This run uses the IHP SG13G2 PDK with a modified .lib file. The gates' delay, capacitance and power values were changed, so the results differ from those of the original IHP SG13G2. The other PDK files (.lef, .gds, wire RC) are unchanged.

[config.mk]
export PLATFORM = ihp-sg13g2
export DESIGN_NAME = tweak_pulse_gen
export DESIGN_NICKNAME = d
export VERILOG_FILES = /design/src/rtl/tweak_pulse_gen.sv
export SDC_FILE = /design/constraint.sdc
export NUM_CORES = 1
export LEC_CHECK = 0
export ABC_AREA = 1
export BUFFER_PORTS_ARGS = -buffer_cell sg13g2_buf_2
export CORE_UTILIZATION = 60
export CTS_BUF_LIST = sg13g2_buf_4 sg13g2_buf_8
export DETAILED_ROUTE_END_ITERATION = 16
export LIB_FILES = /design/modified/sg13g2_stdcell_typ_1p20V_25C.lib
export PLACE_DENSITY = 0.85
export SLEW_MARGIN = 30
export SYNTH_ARGS = -nofsm -noshare
export SYNTH_HDL_FRONTEND = slang
export SYNTH_SLANG_ARGS = --single-unit
[constraint.sdc]
create_clock -name clk -period 4.9 [get_ports clk]
set_clock_uncertainty 0.05 [all_clocks]
set_input_delay 0.98 -clock clk [delete_from_list [all_inputs] [get_ports clk]]
set_output_delay 0.98 -clock clk [all_outputs]
set_load 0.02 [all_outputs]
[src/rtl/tweak_pulse_gen.sv]
// Multi-channel tweak pulse generator: after each pwm edge, waits a global delay and then
// fires one delayed pulse per enabled channel. Define TWEAK_LONG_PULSE_EN for 4x pulse lengths.
module tweak_pulse_gen #(
    parameter int NO_TWEAKS      = 6,
    parameter int DELAY_WIDTH    = 3,
    parameter int DURATION_WIDTH = 2,
    parameter int GLOBAL_WIDTH   = 8
) (
    input  logic                                clk,
    input  logic                                reset,
    input  logic                                pwm,
    input  logic [GLOBAL_WIDTH-1:0]             tweak_global_delay,
    input  logic [NO_TWEAKS-1:0]                tweak_enable,
    input  logic [NO_TWEAKS-1:0]                tweak_sense,
    input  logic [NO_TWEAKS*DELAY_WIDTH-1:0]    tweak_delay,
    input  logic [NO_TWEAKS*DURATION_WIDTH-1:0] tweak_duration,
    output logic [NO_TWEAKS-1:0]                tweak_out,
    output logic                                busy
);

    typedef enum logic [1:0] {
        ST_IDLE   = 2'd0,
        ST_ALIGN  = 2'd1,
        ST_GDELAY = 2'd2,
        ST_RUN    = 2'd3
    } state_t;

    typedef enum logic [1:0] {
        PH_WAIT  = 2'd0,
        PH_PULSE = 2'd1,
        PH_DONE  = 2'd2
    } phase_t;

    localparam logic [GLOBAL_WIDTH:0]   GCNT_ONE = {{GLOBAL_WIDTH{1'b0}}, 1'b1};
    localparam logic [DELAY_WIDTH:0]    DCNT_ONE = {{DELAY_WIDTH{1'b0}}, 1'b1};
    localparam logic [DURATION_WIDTH:0] LCNT_ONE = {{DURATION_WIDTH{1'b0}}, 1'b1};

    state_t                              r_state, w_state_nx;
    logic                                r_pwm_prev, r_prev_valid, r_edge, w_edge;
    logic [GLOBAL_WIDTH:0]               r_gcnt, w_gcnt_nx, w_gcnt_inc;
    logic [GLOBAL_WIDTH-1:0]             r_snap_gdelay, w_snap_gdelay_nx;
    logic [NO_TWEAKS-1:0]                r_snap_enable, w_snap_enable_nx;
    logic [NO_TWEAKS-1:0]                r_snap_sense, w_snap_sense_nx;
    logic [NO_TWEAKS*DELAY_WIDTH-1:0]    r_snap_delay, w_snap_delay_nx;
    logic [NO_TWEAKS*DURATION_WIDTH-1:0] r_snap_duration, w_snap_duration_nx;
    phase_t                              r_phase [NO_TWEAKS];
    phase_t                              w_phase_nx [NO_TWEAKS];
    logic [DELAY_WIDTH:0]                r_dcnt [NO_TWEAKS];
    logic [DELAY_WIDTH:0]                w_dcnt_nx [NO_TWEAKS];
    logic [DURATION_WIDTH:0]             r_lcnt [NO_TWEAKS];
    logic [DURATION_WIDTH:0]             w_lcnt_nx [NO_TWEAKS];
`ifdef TWEAK_LONG_PULSE_EN
    logic [1:0]                          r_presc [NO_TWEAKS];
    logic [1:0]                          w_presc_nx [NO_TWEAKS];
`endif
    logic [NO_TWEAKS-1:0]                r_out, w_out_nx;
    logic                                r_busy, w_busy_nx, w_all_done;

    // The valid flag keeps the first cycle after reset from reporting a spurious edge.
    assign w_edge     = r_prev_valid & (pwm ^ r_pwm_prev);
    assign w_gcnt_inc = r_gcnt + GCNT_ONE;
    assign tweak_out  = r_out;
    assign busy       = r_busy;

    // pwm edge detector
    always_ff @(posedge clk or negedge reset) begin
        if (!reset) begin
            r_pwm_prev   <= 1'b0;
            r_prev_valid <= 1'b0;
            r_edge       <= 1'b0;
        end else begin
            r_pwm_prev   <= pwm;
            r_prev_valid <= 1'b1;
            r_edge       <= w_edge;
        end
    end

    // State, snapshot, per-channel counters and registered outputs
    always_ff @(posedge clk or negedge reset) begin
        if (!reset) begin
            r_state         <= ST_IDLE;
            r_gcnt          <= '0;
            r_snap_gdelay   <= '0;
            r_snap_enable   <= '0;
            r_snap_sense    <= '0;
            r_snap_delay    <= '0;
            r_snap_duration <= '0;
            r_out           <= '0;
            r_busy          <= 1'b0;
            for (int i = 0; i < NO_TWEAKS; i++) begin
                r_phase[i] <= PH_DONE;
                r_dcnt[i]  <= '0;
                r_lcnt[i]  <= '0;
`ifdef TWEAK_LONG_PULSE_EN
                r_presc[i] <= 2'd0;
`endif
            end
        end else begin
            r_state         <= w_state_nx;
            r_gcnt          <= w_gcnt_nx;
            r_snap_gdelay   <= w_snap_gdelay_nx;
            r_snap_enable   <= w_snap_enable_nx;
            r_snap_sense    <= w_snap_sense_nx;
            r_snap_delay    <= w_snap_delay_nx;
            r_snap_duration <= w_snap_duration_nx;
            r_out           <= w_out_nx;
            r_busy          <= w_busy_nx;
            r_phase         <= w_phase_nx;
            r_dcnt          <= w_dcnt_nx;
            r_lcnt          <= w_lcnt_nx;
`ifdef TWEAK_LONG_PULSE_EN
            r_presc         <= w_presc_nx;
`endif
        end
    end

    // Next-state: sequencing, snapshot capture and per-channel pulse timing
    always_comb begin
        w_state_nx         = r_state;
        w_gcnt_nx          = r_gcnt;
        w_snap_gdelay_nx   = r_snap_gdelay;
        w_snap_enable_nx   = r_snap_enable;
        w_snap_sense_nx    = r_snap_sense;
        w_snap_delay_nx    = r_snap_delay;
        w_snap_duration_nx = r_snap_duration;
        w_phase_nx         = r_phase;
        w_dcnt_nx          = r_dcnt;
        w_lcnt_nx          = r_lcnt;
`ifdef TWEAK_LONG_PULSE_EN
        w_presc_nx         = r_presc;
`endif
        w_out_nx           = r_out;
        w_busy_nx          = r_busy;
        w_all_done         = 1'b1;

        if (r_edge) begin
            // A new edge restarts from scratch, whatever state we were in.
            w_state_nx = ST_ALIGN;
            w_busy_nx  = 1'b1;
            w_out_nx   = r_snap_sense;
            for (int i = 0; i < NO_TWEAKS; i++) begin
                w_phase_nx[i] = PH_DONE;
            end
        end else begin
            case (r_state)
                ST_IDLE: begin
                    w_busy_nx = 1'b0;
                end
                ST_ALIGN: begin
                    w_snap_gdelay_nx   = tweak_global_delay;
                    w_snap_enable_nx   = tweak_enable;
                    w_snap_sense_nx    = tweak_sense;
                    w_snap_delay_nx    = tweak_delay;
                    w_snap_duration_nx = tweak_duration;
                    w_out_nx           = tweak_sense;
                    w_gcnt_nx          = '0;
                    for (int i = 0; i < NO_TWEAKS; i++) begin
                        w_phase_nx[i] = tweak_enable[i] ? PH_WAIT : PH_DONE;
                        w_dcnt_nx[i]  = '0;
                        w_lcnt_nx[i]  = '0;
                    end
                    if (tweak_global_delay == {GLOBAL_WIDTH{1'b0}}) begin
                        w_state_nx = ST_RUN;
                    end else begin
                        w_state_nx = ST_GDELAY;
                    end
                end
                ST_GDELAY: begin
                    if (w_gcnt_inc == {1'b0, r_snap_gdelay}) begin
                        w_state_nx = ST_RUN;
                    end else begin
                        w_gcnt_nx = w_gcnt_inc;
                    end
                end
                ST_RUN: begin
                    for (int i = 0; i < NO_TWEAKS; i++) begin
                        case (r_phase[i])
                            PH_WAIT: begin
                                w_all_done = 1'b0;
                                if (r_dcnt[i] == {1'b0, r_snap_delay[i*DELAY_WIDTH +: DELAY_WIDTH]}) begin
                                    w_out_nx[i]   = ~r_snap_sense[i];
                                    w_phase_nx[i] = PH_PULSE;
                                    w_lcnt_nx[i]  = '0;
`ifdef TWEAK_LONG_PULSE_EN
                                    w_presc_nx[i] = 2'd0;
`endif
                                end else begin
                                    w_dcnt_nx[i] = r_dcnt[i] + DCNT_ONE;
                                end
                            end
                            PH_PULSE: begin
`ifdef TWEAK_LONG_PULSE_EN
                                // Duration counter advances once per four prescaler ticks.
                                if (r_presc[i] == 2'd3) begin
                                    if (r_lcnt[i] == {1'b0, r_snap_duration[i*DURATION_WIDTH +: DURATION_WIDTH]}) begin
                                        w_out_nx[i]   = r_snap_sense[i];
                                        w_phase_nx[i] = PH_DONE;
                                    end else begin
                                        w_all_done    = 1'b0;
                                        w_lcnt_nx[i]  = r_lcnt[i] + LCNT_ONE;
                                        w_presc_nx[i] = 2'd0;
                                    end
                                end else begin
                                    w_all_done    = 1'b0;
                                    w_presc_nx[i] = r_presc[i] + 2'd1;
                                end
`else
                                if (r_lcnt[i] == {1'b0, r_snap_duration[i*DURATION_WIDTH +: DURATION_WIDTH]}) begin
                                    w_out_nx[i]   = r_snap_sense[i];
                                    w_phase_nx[i] = PH_DONE;
                                end else begin
                                    w_all_done   = 1'b0;
                                    w_lcnt_nx[i] = r_lcnt[i] + LCNT_ONE;
                                end
`endif
                            end
                            PH_DONE: begin
                                w_out_nx[i] = r_snap_sense[i];
                            end
                            default: begin
                                w_out_nx[i]   = r_snap_sense[i];
                                w_phase_nx[i] = PH_DONE;
                            end
                        endcase
                    end
                    // busy drops on the same edge the last pulse returns to idle.
                    if (w_all_done) begin
                        w_state_nx = ST_IDLE;
                        w_busy_nx  = 1'b0;
                    end else begin
                        w_busy_nx  = 1'b1;
                    end
                end
                default: begin
                    w_state_nx = ST_IDLE;
                    w_busy_nx  = 1'b0;
                end
            endcase
        end
    end

endmodule
[ihp-sg13g2_excerpts/config.mk]
# Some lines of ihp-sg13g2/config.mk
# A value set with ?= is a default, which the design's own settings replace.
export DONT_USE_CELLS += \
sg13g2_lgcp_1 \
sg13g2_sighold \
sg13g2_slgcp_1 \
sg13g2_dfrbp_2
export CORE_MARGIN ?= 17.5
export PLACE_DENSITY ?= 0.65
export MIN_ROUTING_LAYER    ?= Metal2
export MAX_ROUTING_LAYER    ?= Metal5
[ihp-sg13g2_excerpts/tech.lef]
# Some lines of ihp-sg13g2/lef/sg13g2_tech.lef
LAYER Metal1
  TYPE ROUTING ;
  DIRECTION HORIZONTAL ;
  PITCH 0.42 ;
  WIDTH 0.16 ;
END Metal1
LAYER Metal2
  TYPE ROUTING ;
  DIRECTION VERTICAL ;
  PITCH 0.48 ;
  WIDTH 0.20 ;
END Metal2
LAYER Metal3
  TYPE ROUTING ;
  DIRECTION HORIZONTAL ;
  PITCH 0.42 ;
  WIDTH 0.20 ;
END Metal3
LAYER Metal4
  TYPE ROUTING ;
  DIRECTION VERTICAL ;
  PITCH 0.48 ;
  WIDTH 0.20 ;
END Metal4
LAYER Metal5
  TYPE ROUTING ;
  DIRECTION HORIZONTAL ;
  PITCH 0.42 ;
  WIDTH 0.20 ;
END Metal5
# Some lines of ihp-sg13g2/lef/sg13g2_stdcell.lef
SITE CoreSite
  CLASS CORE ;
  SIZE 0.48 BY 3.78 ;
END CoreSite
[ihp-sg13g2_excerpts/setRC.tcl]
# Some lines of ihp-sg13g2/setRC.tcl
# Resistance in kohm and capacitance in pF, per um of wire. Final timing uses extracted values instead.
set_layer_rc -layer Metal2 -resistance 2.53519E-03 -capacitance 1.69121E-04
set_layer_rc -layer Metal3 -resistance 1.54329E-03 -capacitance 1.82832E-04
set_layer_rc -layer Metal4 -resistance 6.31424E-04 -capacitance 1.66454E-04
set_layer_rc -layer Metal5 -resistance 6.84051E-04 -capacitance 8.57431E-05
set_wire_rc -signal -resistance 2.07259E-03 -capacitance 1.73072E-04
set_wire_rc -clock -resistance 2.48603E-03 -capacitance 1.44812E-04
[ihp-sg13g2_excerpts/modified/cells.lib]
/* modified .lib: these are not the original PDK's values */
/* Excerpt of the modified library that the flow read. Cells: for some kinds of gate, the type with
   the most total area after synthesis. It also covers part of the worst setup path after layout.
   Delay tables are given for some arcs of that path, cut to the rows and columns near its slews and
   loads. The other tables are samples, cut to their first index points. Other cells, attributes and
   tables are omitted. */
/* /design/modified/sg13g2_stdcell_typ_1p20V_25C.lib (modified) */
library (sg13g2_stdcell_typ_1p20V_25C) {
  delay_model : table_lookup;
  capacitive_load_unit (1,pf);
  leakage_power_unit : "1pW";
  time_unit : "1ns";
  voltage_unit : "1V";
  input_threshold_pct_fall : 50;
  input_threshold_pct_rise : 50;
  nom_voltage : 1.2;
  output_threshold_pct_fall : 50;
  output_threshold_pct_rise : 50;
  slew_lower_threshold_pct_fall : 20;
  slew_lower_threshold_pct_rise : 20;
  slew_upper_threshold_pct_fall : 80;
  slew_upper_threshold_pct_rise : 80;
  power_lut_template (POWER_7x7ds1) {
    variable_1 : input_transition_time;
    variable_2 : total_output_net_capacitance;
  }
  lu_table_template (TIMING_DELAY_7x7ds1) {
    variable_1 : input_net_transition;
    variable_2 : total_output_net_capacitance;
  }
  power_lut_template (passive_POWER_7x1ds1) {
    variable_1 : input_transition_time;
  }
  cell (sg13g2_a21oi_1) {
    area : 9.072;
    cell_leakage_power : 138.517;
    pin (Y) {
      direction : "output";
      function : "!((A1*A2)+B1)";
      timing () {
        related_pin : "A1";
        timing_sense : negative_unate;
        timing_type : combinational;
        cell_rise (TIMING_DELAY_7x7ds1) {
          index_1 ("0.0186, 0.0966, 0.174");
          index_2 ("0.001, 0.0234, 0.039");
          values ( \
            "0.0703653, 0.268054, 0.403104", \
            "0.108972, 0.316743, 0.452429", \
            "0.130105, 0.357678, 0.49509" \
          );
        }
      }
    }
    pin (A1) {
      direction : "input";
      capacitance : 0.0039181;
    }
    pin (A2) {
      direction : "input";
      capacitance : 0.00396434;
    }
    pin (B1) {
      direction : "input";
      capacitance : 0.00374178;
    }
  }
  cell (sg13g2_and3_1) {
    area : 12.7008;
    cell_leakage_power : 252.259;
    pin (X) {
      direction : "output";
      function : "(A*B*C)";
      timing () {
        related_pin : "A";
        timing_sense : positive_unate;
        timing_type : combinational;
        cell_rise (TIMING_DELAY_7x7ds1) {
          index_1 ("0.0186, 0.0966, 0.174");
          index_2 ("0.001, 0.0234");
          values ( \
            "0.11777, 0.216815", \
            "0.159427, 0.259142", \
            "0.189752, 0.291478" \
          );
        }
      }
    }
    pin (A) {
      direction : "input";
      capacitance : 0.00266251;
    }
    pin (B) {
      direction : "input";
      capacitance : 0.00264013;
    }
    pin (C) {
      direction : "input";
      capacitance : 0.0026486;
    }
  }
  cell (sg13g2_buf_1) {
    area : 7.2576;
    cell_leakage_power : 163.269;
    pin (X) {
      direction : "output";
      function : "A";
      timing () {
        related_pin : "A";
        timing_sense : positive_unate;
        timing_type : combinational;
        cell_rise (TIMING_DELAY_7x7ds1) {
          index_1 ("0.0186, 0.0966, 0.174, 0.3294");
          index_2 ("0.0234, 0.039");
          values ( \
            "0.229477, 0.316193", \
            "0.296964, 0.383821", \
            "0.33985, 0.426543", \
            "0.403381, 0.48991" \
          );
        }
      }
    }
    pin (A) {
      direction : "input";
      capacitance : 0.00262553;
    }
  }
  cell (sg13g2_dfrbpq_1) {
    area : 48.9888;
    cell_leakage_power : 765.774;
    pin (Q) {
      direction : "output";
      function : "IQ";
      timing () {
        related_pin : "CLK";
        timing_sense : non_unate;
        timing_type : rising_edge;
        cell_rise (TIMING_DELAY_7x7ds1) {
          index_1 ("0.0186, 0.0966");
          index_2 ("0.001, 0.0234, 0.039, 0.0648");
          values ( \
            "0.221963, 0.31461, 0.376118, 0.478174", \
            "0.275314, 0.368777, 0.43045, 0.531997" \
          );
        }
      }
    }
    pin (CLK) {
      direction : "input";
      capacitance : 0.00426531;
      internal_power () {
        rise_power (passive_POWER_7x1ds1) {
          index_1 ("0.0186, 0.0966");
          values ( \
            "0.0130352, 0.0125794" \
          );
        }
      }
    }
    pin (D) {
      direction : "input";
      capacitance : 0.00218621;
    }
    pin (RESET_B) {
      direction : "input";
      capacitance : 0.00783346;
    }
    ff (IQ,IQN) {
      clear : "RESET_B'";
      clocked_on : "CLK";
      next_state : "D";
    }
  }
  cell (sg13g2_inv_1) {
    area : 5.4432;
    cell_leakage_power : 92.6147;
    pin (Y) {
      direction : "output";
      function : "!(A)";
    }
    pin (A) {
      direction : "input";
      capacitance : 0.00301082;
    }
  }
  cell (sg13g2_inv_2) {
    area : 7.2576;
    pin (Y) {
      direction : "output";
      function : "!(A)";
      timing () {
        related_pin : "A";
        timing_sense : negative_unate;
        timing_type : combinational;
        cell_rise (TIMING_DELAY_7x7ds1) {
          index_1 ("0.0186, 0.0966, 0.174, 0.3294");
          index_2 ("0.001, 0.0468, 0.078");
          values ( \
            "0.0193123, 0.0910463, 0.137753", \
            "0.0363566, 0.136853, 0.185433", \
            "0.0446326, 0.172913, 0.227323", \
            "0.0545122, 0.229054, 0.2976" \
          );
        }
      }
    }
    pin (A) {
      direction : "input";
      capacitance : 0.00595862;
    }
  }
  cell (sg13g2_mux2_1) {
    area : 18.144;
    cell_leakage_power : 268.51;
    pin (X) {
      direction : "output";
      function : "(!S*A0)+(S*A1)";
      timing () {
        related_pin : "A0";
        timing_sense : positive_unate;
        timing_type : combinational;
        cell_rise (TIMING_DELAY_7x7ds1) {
          index_1 ("0.0186, 0.0966, 0.174");
          index_2 ("0.001, 0.0234, 0.039");
          values ( \
            "0.0863164, 0.163473, 0.211971", \
            "0.125117, 0.202637, 0.251241", \
            "0.151521, 0.230016, 0.278776" \
          );
        }
      }
      internal_power () {
        related_pin : "S";
        rise_power (POWER_7x7ds1) {
          index_1 ("0.0186, 0.0966");
          index_2 ("0.001, 0.0234");
          values ( \
            "0.00916754, 0.00955194", \
            "0.00907528, 0.0094402" \
          );
        }
      }
    }
    pin (A0) {
      direction : "input";
      capacitance : 0.00400399;
    }
    pin (A1) {
      direction : "input";
      capacitance : 0.00415384;
    }
    pin (S) {
      direction : "input";
      capacitance : 0.00727245;
    }
  }
  cell (sg13g2_nand2_1) {
    area : 7.2576;
    cell_leakage_power : 130.805;
    pin (Y) {
      direction : "output";
      function : "!(A*B)";
      internal_power () {
        related_pin : "B";
        rise_power (POWER_7x7ds1) {
          index_1 ("0.0186, 0.0966");
          index_2 ("0.001, 0.0234, 0.039");
          values ( \
            "0.00283886, 0.00305358, 0.00301766", \
            "0.00261685, 0.00285547, 0.00286303" \
          );
        }
      }
    }
    pin (A) {
      direction : "input";
      capacitance : 0.00441547;
    }
    pin (B) {
      direction : "input";
      capacitance : 0.00455652;
    }
  }
  cell (sg13g2_nand4_1) {
    area : 10.8864;
    pin (Y) {
      direction : "output";
      function : "!(A*B*C*D)";
      timing () {
        related_pin : "A";
        timing_sense : negative_unate;
        timing_type : combinational;
        cell_fall (TIMING_DELAY_7x7ds1) {
          index_1 ("0.0966, 0.174, 0.3294");
          index_2 ("0.0234, 0.039");
          values ( \
            "0.336876, 0.490581", \
            "0.378431, 0.533104", \
            "0.45353, 0.615897" \
          );
        }
      }
    }
    pin (A) {
      direction : "input";
      capacitance : 0.00439268;
    }
    pin (B) {
      direction : "input";
      capacitance : 0.00460582;
    }
    pin (C) {
      direction : "input";
      capacitance : 0.00463448;
    }
    pin (D) {
      direction : "input";
      capacitance : 0.00458899;
    }
  }
  cell (sg13g2_nor2_1) {
    area : 7.2576;
    cell_leakage_power : 164.189;
    pin (Y) {
      direction : "output";
      function : "!(A+B)";
    }
    pin (A) {
      direction : "input";
      capacitance : 0.00331434;
    }
    pin (B) {
      direction : "input";
      capacitance : 0.00318178;
    }
  }
  cell (sg13g2_nor2_2) {
    area : 10.8864;
    pin (Y) {
      direction : "output";
      function : "!(A+B)";
      timing () {
        related_pin : "B";
        timing_sense : negative_unate;
        timing_type : combinational;
        cell_rise (TIMING_DELAY_7x7ds1) {
          index_1 ("0.3294, 0.6408, 1.263");
          index_2 ("0.001, 0.0234");
          values ( \
            "0.145138, 0.387444", \
            "0.181482, 0.503723", \
            "0.229334, 0.654828" \
          );
        }
      }
    }
    pin (A) {
      direction : "input";
      capacitance : 0.00632562;
    }
    pin (B) {
      direction : "input";
      capacitance : 0.00610871;
    }
  }
  cell (sg13g2_o21ai_1) {
    area : 9.072;
    cell_leakage_power : 215.288;
    pin (Y) {
      direction : "output";
      function : "!((A1+A2)*B1)";
      timing () {
        related_pin : "A1";
        timing_sense : negative_unate;
        timing_type : combinational;
        cell_rise (TIMING_DELAY_7x7ds1) {
          index_1 ("0.0186, 0.0966, 0.174");
          index_2 ("0.001, 0.0234, 0.039");
          values ( \
            "0.115636, 0.386875, 0.572602", \
            "0.164953, 0.442935, 0.629153", \
            "0.197019, 0.490913, 0.677812" \
          );
        }
      }
    }
    pin (A1) {
      direction : "input";
      capacitance : 0.00384357;
    }
    pin (A2) {
      direction : "input";
      capacitance : 0.00380828;
    }
    pin (B1) {
      direction : "input";
      capacitance : 0.00365898;
    }
  }
  cell (sg13g2_or2_1) {
    area : 9.072;
    cell_leakage_power : 244.726;
    pin (X) {
      direction : "output";
      function : "(A+B)";
      timing () {
        related_pin : "A";
        timing_sense : positive_unate;
        timing_type : combinational;
        cell_rise (TIMING_DELAY_7x7ds1) {
          index_1 ("0.0186, 0.0966, 0.174");
          index_2 ("0.001, 0.0234, 0.039");
          values ( \
            "0.082859, 0.179841, 0.243688", \
            "0.13749, 0.235241, 0.299166", \
            "0.172721, 0.27175, 0.335614" \
          );
        }
      }
    }
    pin (A) {
      direction : "input";
      capacitance : 0.00274031;
    }
    pin (B) {
      direction : "input";
      capacitance : 0.0025498;
    }
  }
  cell (sg13g2_tiehi) {
    area : 7.2576;
    cell_leakage_power : 110.326;
    pin (L_HI) {
      direction : "output";
      function : "1";
    }
  }
  cell (sg13g2_xnor2_1) {
    area : 14.5152;
    cell_leakage_power : 264.883;
    pin (Y) {
      direction : "output";
      function : "!(A^B)";
      timing () {
        related_pin : "A";
        timing_sense : non_unate;
        timing_type : combinational;
        cell_rise (TIMING_DELAY_7x7ds1) {
          index_1 ("0.0186, 0.0966");
          index_2 ("0.001, 0.0234, 0.039");
          values ( \
            "0.0772425, 0.264709, 0.392413", \
            "0.116352, 0.310388, 0.438608" \
          );
        }
      }
    }
    pin (A) {
      direction : "input";
      capacitance : 0.00803916;
    }
    pin (B) {
      direction : "input";
      capacitance : 0.00727628;
    }
  }
}
Results with the modified .lib:
; ---- Cells and area after synthesis, for the excerpt's cell types
[synth_cell_usage]
columns = cell_type, count, total_area_um2
row1 = dfrbpq_1, 119, 5829.7
row2 = nand2_1, 154, 1117.7
row3 = mux2_1, 42, 762.0
row4 = inv_1, 107, 582.4
row5 = o21ai_1, 59, 535.2
row6 = xnor2_1, 36, 522.5
row7 = a21oi_1, 17, 154.2
row8 = nand4_1, 14, 152.4
row9 = and3_1, 10, 127.0
row10 = nor2_1, 10, 72.6
row11 = inv_2, 9, 65.3
row12 = buf_1, 8, 58.1
row13 = nor2_2, 1, 10.9
row14 = or2_1, 1, 9.1
row15 = tiehi, 1, 7.3
row16 = other types (16), 161, 1596.6
row17 = total, 749, 11603.0

; ---- Worst setup path after layout, arc by arc
; With extracted wires. A load is pins plus wire; the timer also models wire resistance, so a delay can differ from the table's value at that load.
[layout_launch]
path_type = flip-flop to flip-flop
launch_clk_at_ns = 0.7234
[layout_path_arcs]
columns = cell_type, pins, edge_in_out, wire_delay_in_ns, in_slew_ns, load_pF, arc_delay_ns
row1 = dfrbpq_1, CLK -> Q, rise -> rise, 0.0000, 0.0563, 0.0356, 0.3887
row2 = nand3_1, B -> Y, rise -> fall, 0.0003, 0.2123, 0.0394, 0.4585
row3 = nor2_2, B -> Y, fall -> rise, 0.0004, 0.4299, 0.0082, 0.2428
row4 = nand4_1, A -> Y, rise -> fall, 0.0001, 0.2072, 0.0269, 0.4296
row5 = nand2b_2, B -> Y, fall -> rise, 0.0004, 0.4100, 0.0197, 0.1651
row6 = nand2_1, A -> Y, rise -> fall, 0.0002, 0.1419, 0.0051, 0.1045
row7 = nand2_1, A -> Y, fall -> rise, 0.0000, 0.0757, 0.0073, 0.0759
row8 = nand3_1, B -> Y, rise -> fall, 0.0001, 0.0608, 0.0104, 0.1575
row9 = inv_2, A -> Y, fall -> rise, 0.0002, 0.1396, 0.0101, 0.0640
row10 = nand2_2, A -> Y, rise -> fall, 0.0001, 0.0505, 0.0374, 0.1536
row11 = buf_1, A -> X, fall -> fall, 0.0002, 0.1541, 0.0429, 0.4011
row12 = nand2_2, A -> Y, fall -> rise, 0.0002, 0.2750, 0.0283, 0.1744
row13 = buf_1, A -> X, rise -> rise, 0.0003, 0.1536, 0.0340, 0.3876
row14 = nand2_1, A -> Y, rise -> fall, 0.0003, 0.2879, 0.0079, 0.1612
row15 = nand2_1, A -> Y, fall -> rise, 0.0001, 0.1218, 0.0044, 0.0765
[layout_path_end]
t_arrival_ns = 4.1672
required_ns = 5.3958
slack_ns = 1.2286

Results with the modified .lib:
==> impl_metrics.toml <==
[status]
status = "finished, violations left"
failed_checks = "max-fanout violations"

[sta]
hold_viol_final = 0
max_slew.worst_pin.slew_ns = 0.728
min_period_ns = 3.67
rsz0062_at_grt = "false"
period_share_pct = 74.9
setup_viol = 0
slew_viol_final = 0
tns_ns = 0
slew_headroom_pct = 71.0
hold_ws_ns = 0.339
drv_fanout = 1
clock.fmax_mhz = 272

[synthesis]
synth.net_count = 802
syn_area_sq_um = 11600
ys_ff_latch = 119
synth_warnings = 1
synth_cells = 749
yosysSeqAreaShare_pct = 50.2
synth.avg_cell_area_sq_um = 15.5
synth_cell_types = 31

[die]
coreArea_sq_um = 18900
ios = 60
dieArea_sq_um = 30300
initial_core_util_pct = 61.5
die_y_um = 174
tap_cells = 0
rows = 36
die_w_um = 174

[layout]
fin_nets = 937
final_layout_size_suffix_gt1_share_pct = 15.0
area_growth_syn_to_layout_pct = 16.7
antenna_cells = 0
mostFrequentLayoutCell = "nand2_1"
nFillCells = 834
post-route-util_pct = 71.7
mostFrequentLayoutCells = "nand2_1 (154), dfrbpq_1 (119), inv_1 (107), nand3_1 (91)"
final_cells = 891

[clocking]
cts_max_level = 5
clock_sinks = 119
post-cts-setup-buffer-count = 0
cts_tree = "built"
clock-root-buffer = "buf_8"
post_cts_resized = 0
numCtsBuffers = 49
hold_buffers = 0
clk_path_buf_depth = 3
cts.clk_slew.worst_paths_ns = 0.06
insertion_delay_ns = 0.73

[power]
p_total_w = 0.00501
ir_drop_mv = 5.40
p_int_w = 0.00366
seq_power_share_pct = 46.7
clkPwrFrac_pct = 28.4
swShare_pct = 26.9
p_leak_nw = 749
switching_power_w = 0.00135
power_density_nw_per_um2 = 370
p_comb_share_pct = 24.9

[global_route]
first_global_vias = 5551
grt_pass1_wl_um = 35200
grtUsageTotal_pct = 9.88
grt_overflow = 0
grt_max_degree = 17
antenna_found_initial = 0

[routing]
top_layer = "Metal4"
wl_metal4_um = 983
wl_um = 21700
metal3WireLength_um = 8740
first_iter_violations = 310
route.detailed.drc = 0
wire_per_inst_um = 24.3
drt_first_pass_iters = 4
wl_metal2_um = 12000
ant_nets = 0
via_count = 5556
via_per_inst = 6.24

[setup_path]
cpMostUsedCell = "nand2_1"
start_kind = "flip-flop"
end_kind = "flip-flop"
arrival_ns = 4.17
cp_slowest_cell = "nand3_1"
critPathKind = "flip-flop to flip-flop"
crit_fanout = 7
cp_slowest_stage_delay_ns = 0.46
cp.required_ns = 5.40
path_cells = "nand3_1, nor2_2, nand4_1, nand2b_2, nand2_1, nand2_1, nand3_1, inv_2, nand2_2, buf_1, nand2_2, buf_1, nand2_1, nand2_1"

[place]
gp_congestion = 0.509
numPlacedInstances = 833
portBuffers = 59
dpl.hpwl_um = 16200

[run]
drv_cap = 0

[worst_hold_path]
min_path_type = "flip-flop to flip-flop"
==> worst max-delay path: cells and delay by family (launching register included) <==
| kind | cells | cell delay [ns] |
|---|---|---|
| AND/OR/NAND/NOR | 11 | 2.20 |
| buffers and inverters | 3 | 0.85 |
| flip-flops | 1 | 0.39 |
==> cells in the mapped netlist <==
library cell / count / area [sq um]
a21o_1: 6 / 76.2
nor3_1: 3 / 27.2
xor2_1: 4 / 58.1
nand3_1: 91 / 826
or2_1: 1 / 9.07
dfrbpq_1: 119 / 5830
nor4_1: 1 / 10.9
a221oi_1: 1 / 14.5
buf_1: 8 / 58.1
buf_2: 4 / 36.3
mux2_1: 42 / 762
and2_1: 1 / 9.07
a21oi_1: 17 / 154
inv_1: 107 / 582
and3_1: 10 / 127
buf_8: 2 / 47.2
nand2b_2: 1 / 14.5
nand2_2: 6 / 65.3
nand2b_1: 30 / 272
nor2b_1: 1 / 9.07
nor2_1: 10 / 72.6
nand2_1: 154 / 1120
nand3b_1: 4 / 50.8
nand4_1: 14 / 152
buf_4: 4 / 58.1
o21ai_1: 59 / 535
inv_2: 9 / 65.3
a22oi_1: 2 / 21.7
xnor2_1: 36 / 523
nor2_2: 1 / 10.9
tiehi: 1 / 7.26
==> routing by layer <==
layer   global-route usage [%]  vias up
Metal4                  0.0746        0
Metal3                    13.9      161
Metal1                       -     2820
Metal2                    27.2     2575
Metal5                       0        -
==> final timing paths <==
| path | from | endpoint | cells after the start | slack [ns] |
|---|---|---|---|---|
| max | r_gcnt[0]$_DFFE_PN0P_ | r_gcnt[0]$_DFFE_PN0P_ | 14 | 1.23 |
| min | r_prev_valid$_DFF_PN0_ | r_edge$_DFF_PN0_ | 2 | 0.34 |
| max reg2reg | r_gcnt[0]$_DFFE_PN0P_ | r_gcnt[0]$_DFFE_PN0P_ | 14 | 1.23 |
| min reg2reg | r_prev_valid$_DFF_PN0_ | r_edge$_DFF_PN0_ | 2 | 0.34 |
| max in group asynchronous | reset | tweak_out[2]$_DFFE_PN0P_ | 3 | 2.71 |
| min in group asynchronous | reset | r_phase[9]$_DFFE_PN1P_ | 1 | 0.64 |
==> per-stage QoR <==
stage	setup slack, ns	instance area (sq um)
after CTS	1.28	13500
after global placement	1.51	12300
after floorplan	2.52	11600
final	1.23	13500
after detailed placement	1.35	12300
after global routing	0.955	13500
==> sequential cells by signal, indices dropped and copies added, names as in the netlist <==
| register | cells |
|---|---|
| r_snap_delay | 18 |
| r_dcnt | 24 |
| busy | 1 |
| tweak_out | 6 |
| r_gcnt | 9 |
| r_snap_duration | 12 |
| r_lcnt | 18 |
| r_prev_valid | 1 |
| r_snap_gdelay | 8 |
| r_phase | 12 |
| r_snap_sense | 6 |
| r_edge | 1 |
| r_pwm_prev | 1 |
| r_state | 2 |
==> power groups by stage <==
stage	Sequential, W	Clock [W]	Combinational, W
after floorplan	0.00231	0	0.000988
after global placement	0.00235	0	0.00118
after detailed placement	0.00237	0	0.00122
after CTS	0.00234	0.00143	0.00124
after global routing	0.00237	0.00148	0.00136
final	0.00234	0.00142	0.00125
==> logic make-up after synthesis <==
logic type,share of synthesized area [%]
simple gates,23.9
buf+inv,7.30
flops,50.2
compound gates,6.91
mux,6.57
xor+xnor,5.00
other cells,0.0625
==> layout make-up <==
type / instances / area (sq um) / share of cell area [%]
flip-flops and latches: 119 / 5830 / 43.1
multi-input cells: 495 / 4920 / 36.3
clock buffers: 58 / 1290 / 9.50
repair buffers: 102 / 847 / 6.26
inverters: 116 / 648 / 4.78
tie cells: 1 / 7.26 / 0.0536
Note: power is estimated with default switching activity, not from simulation.
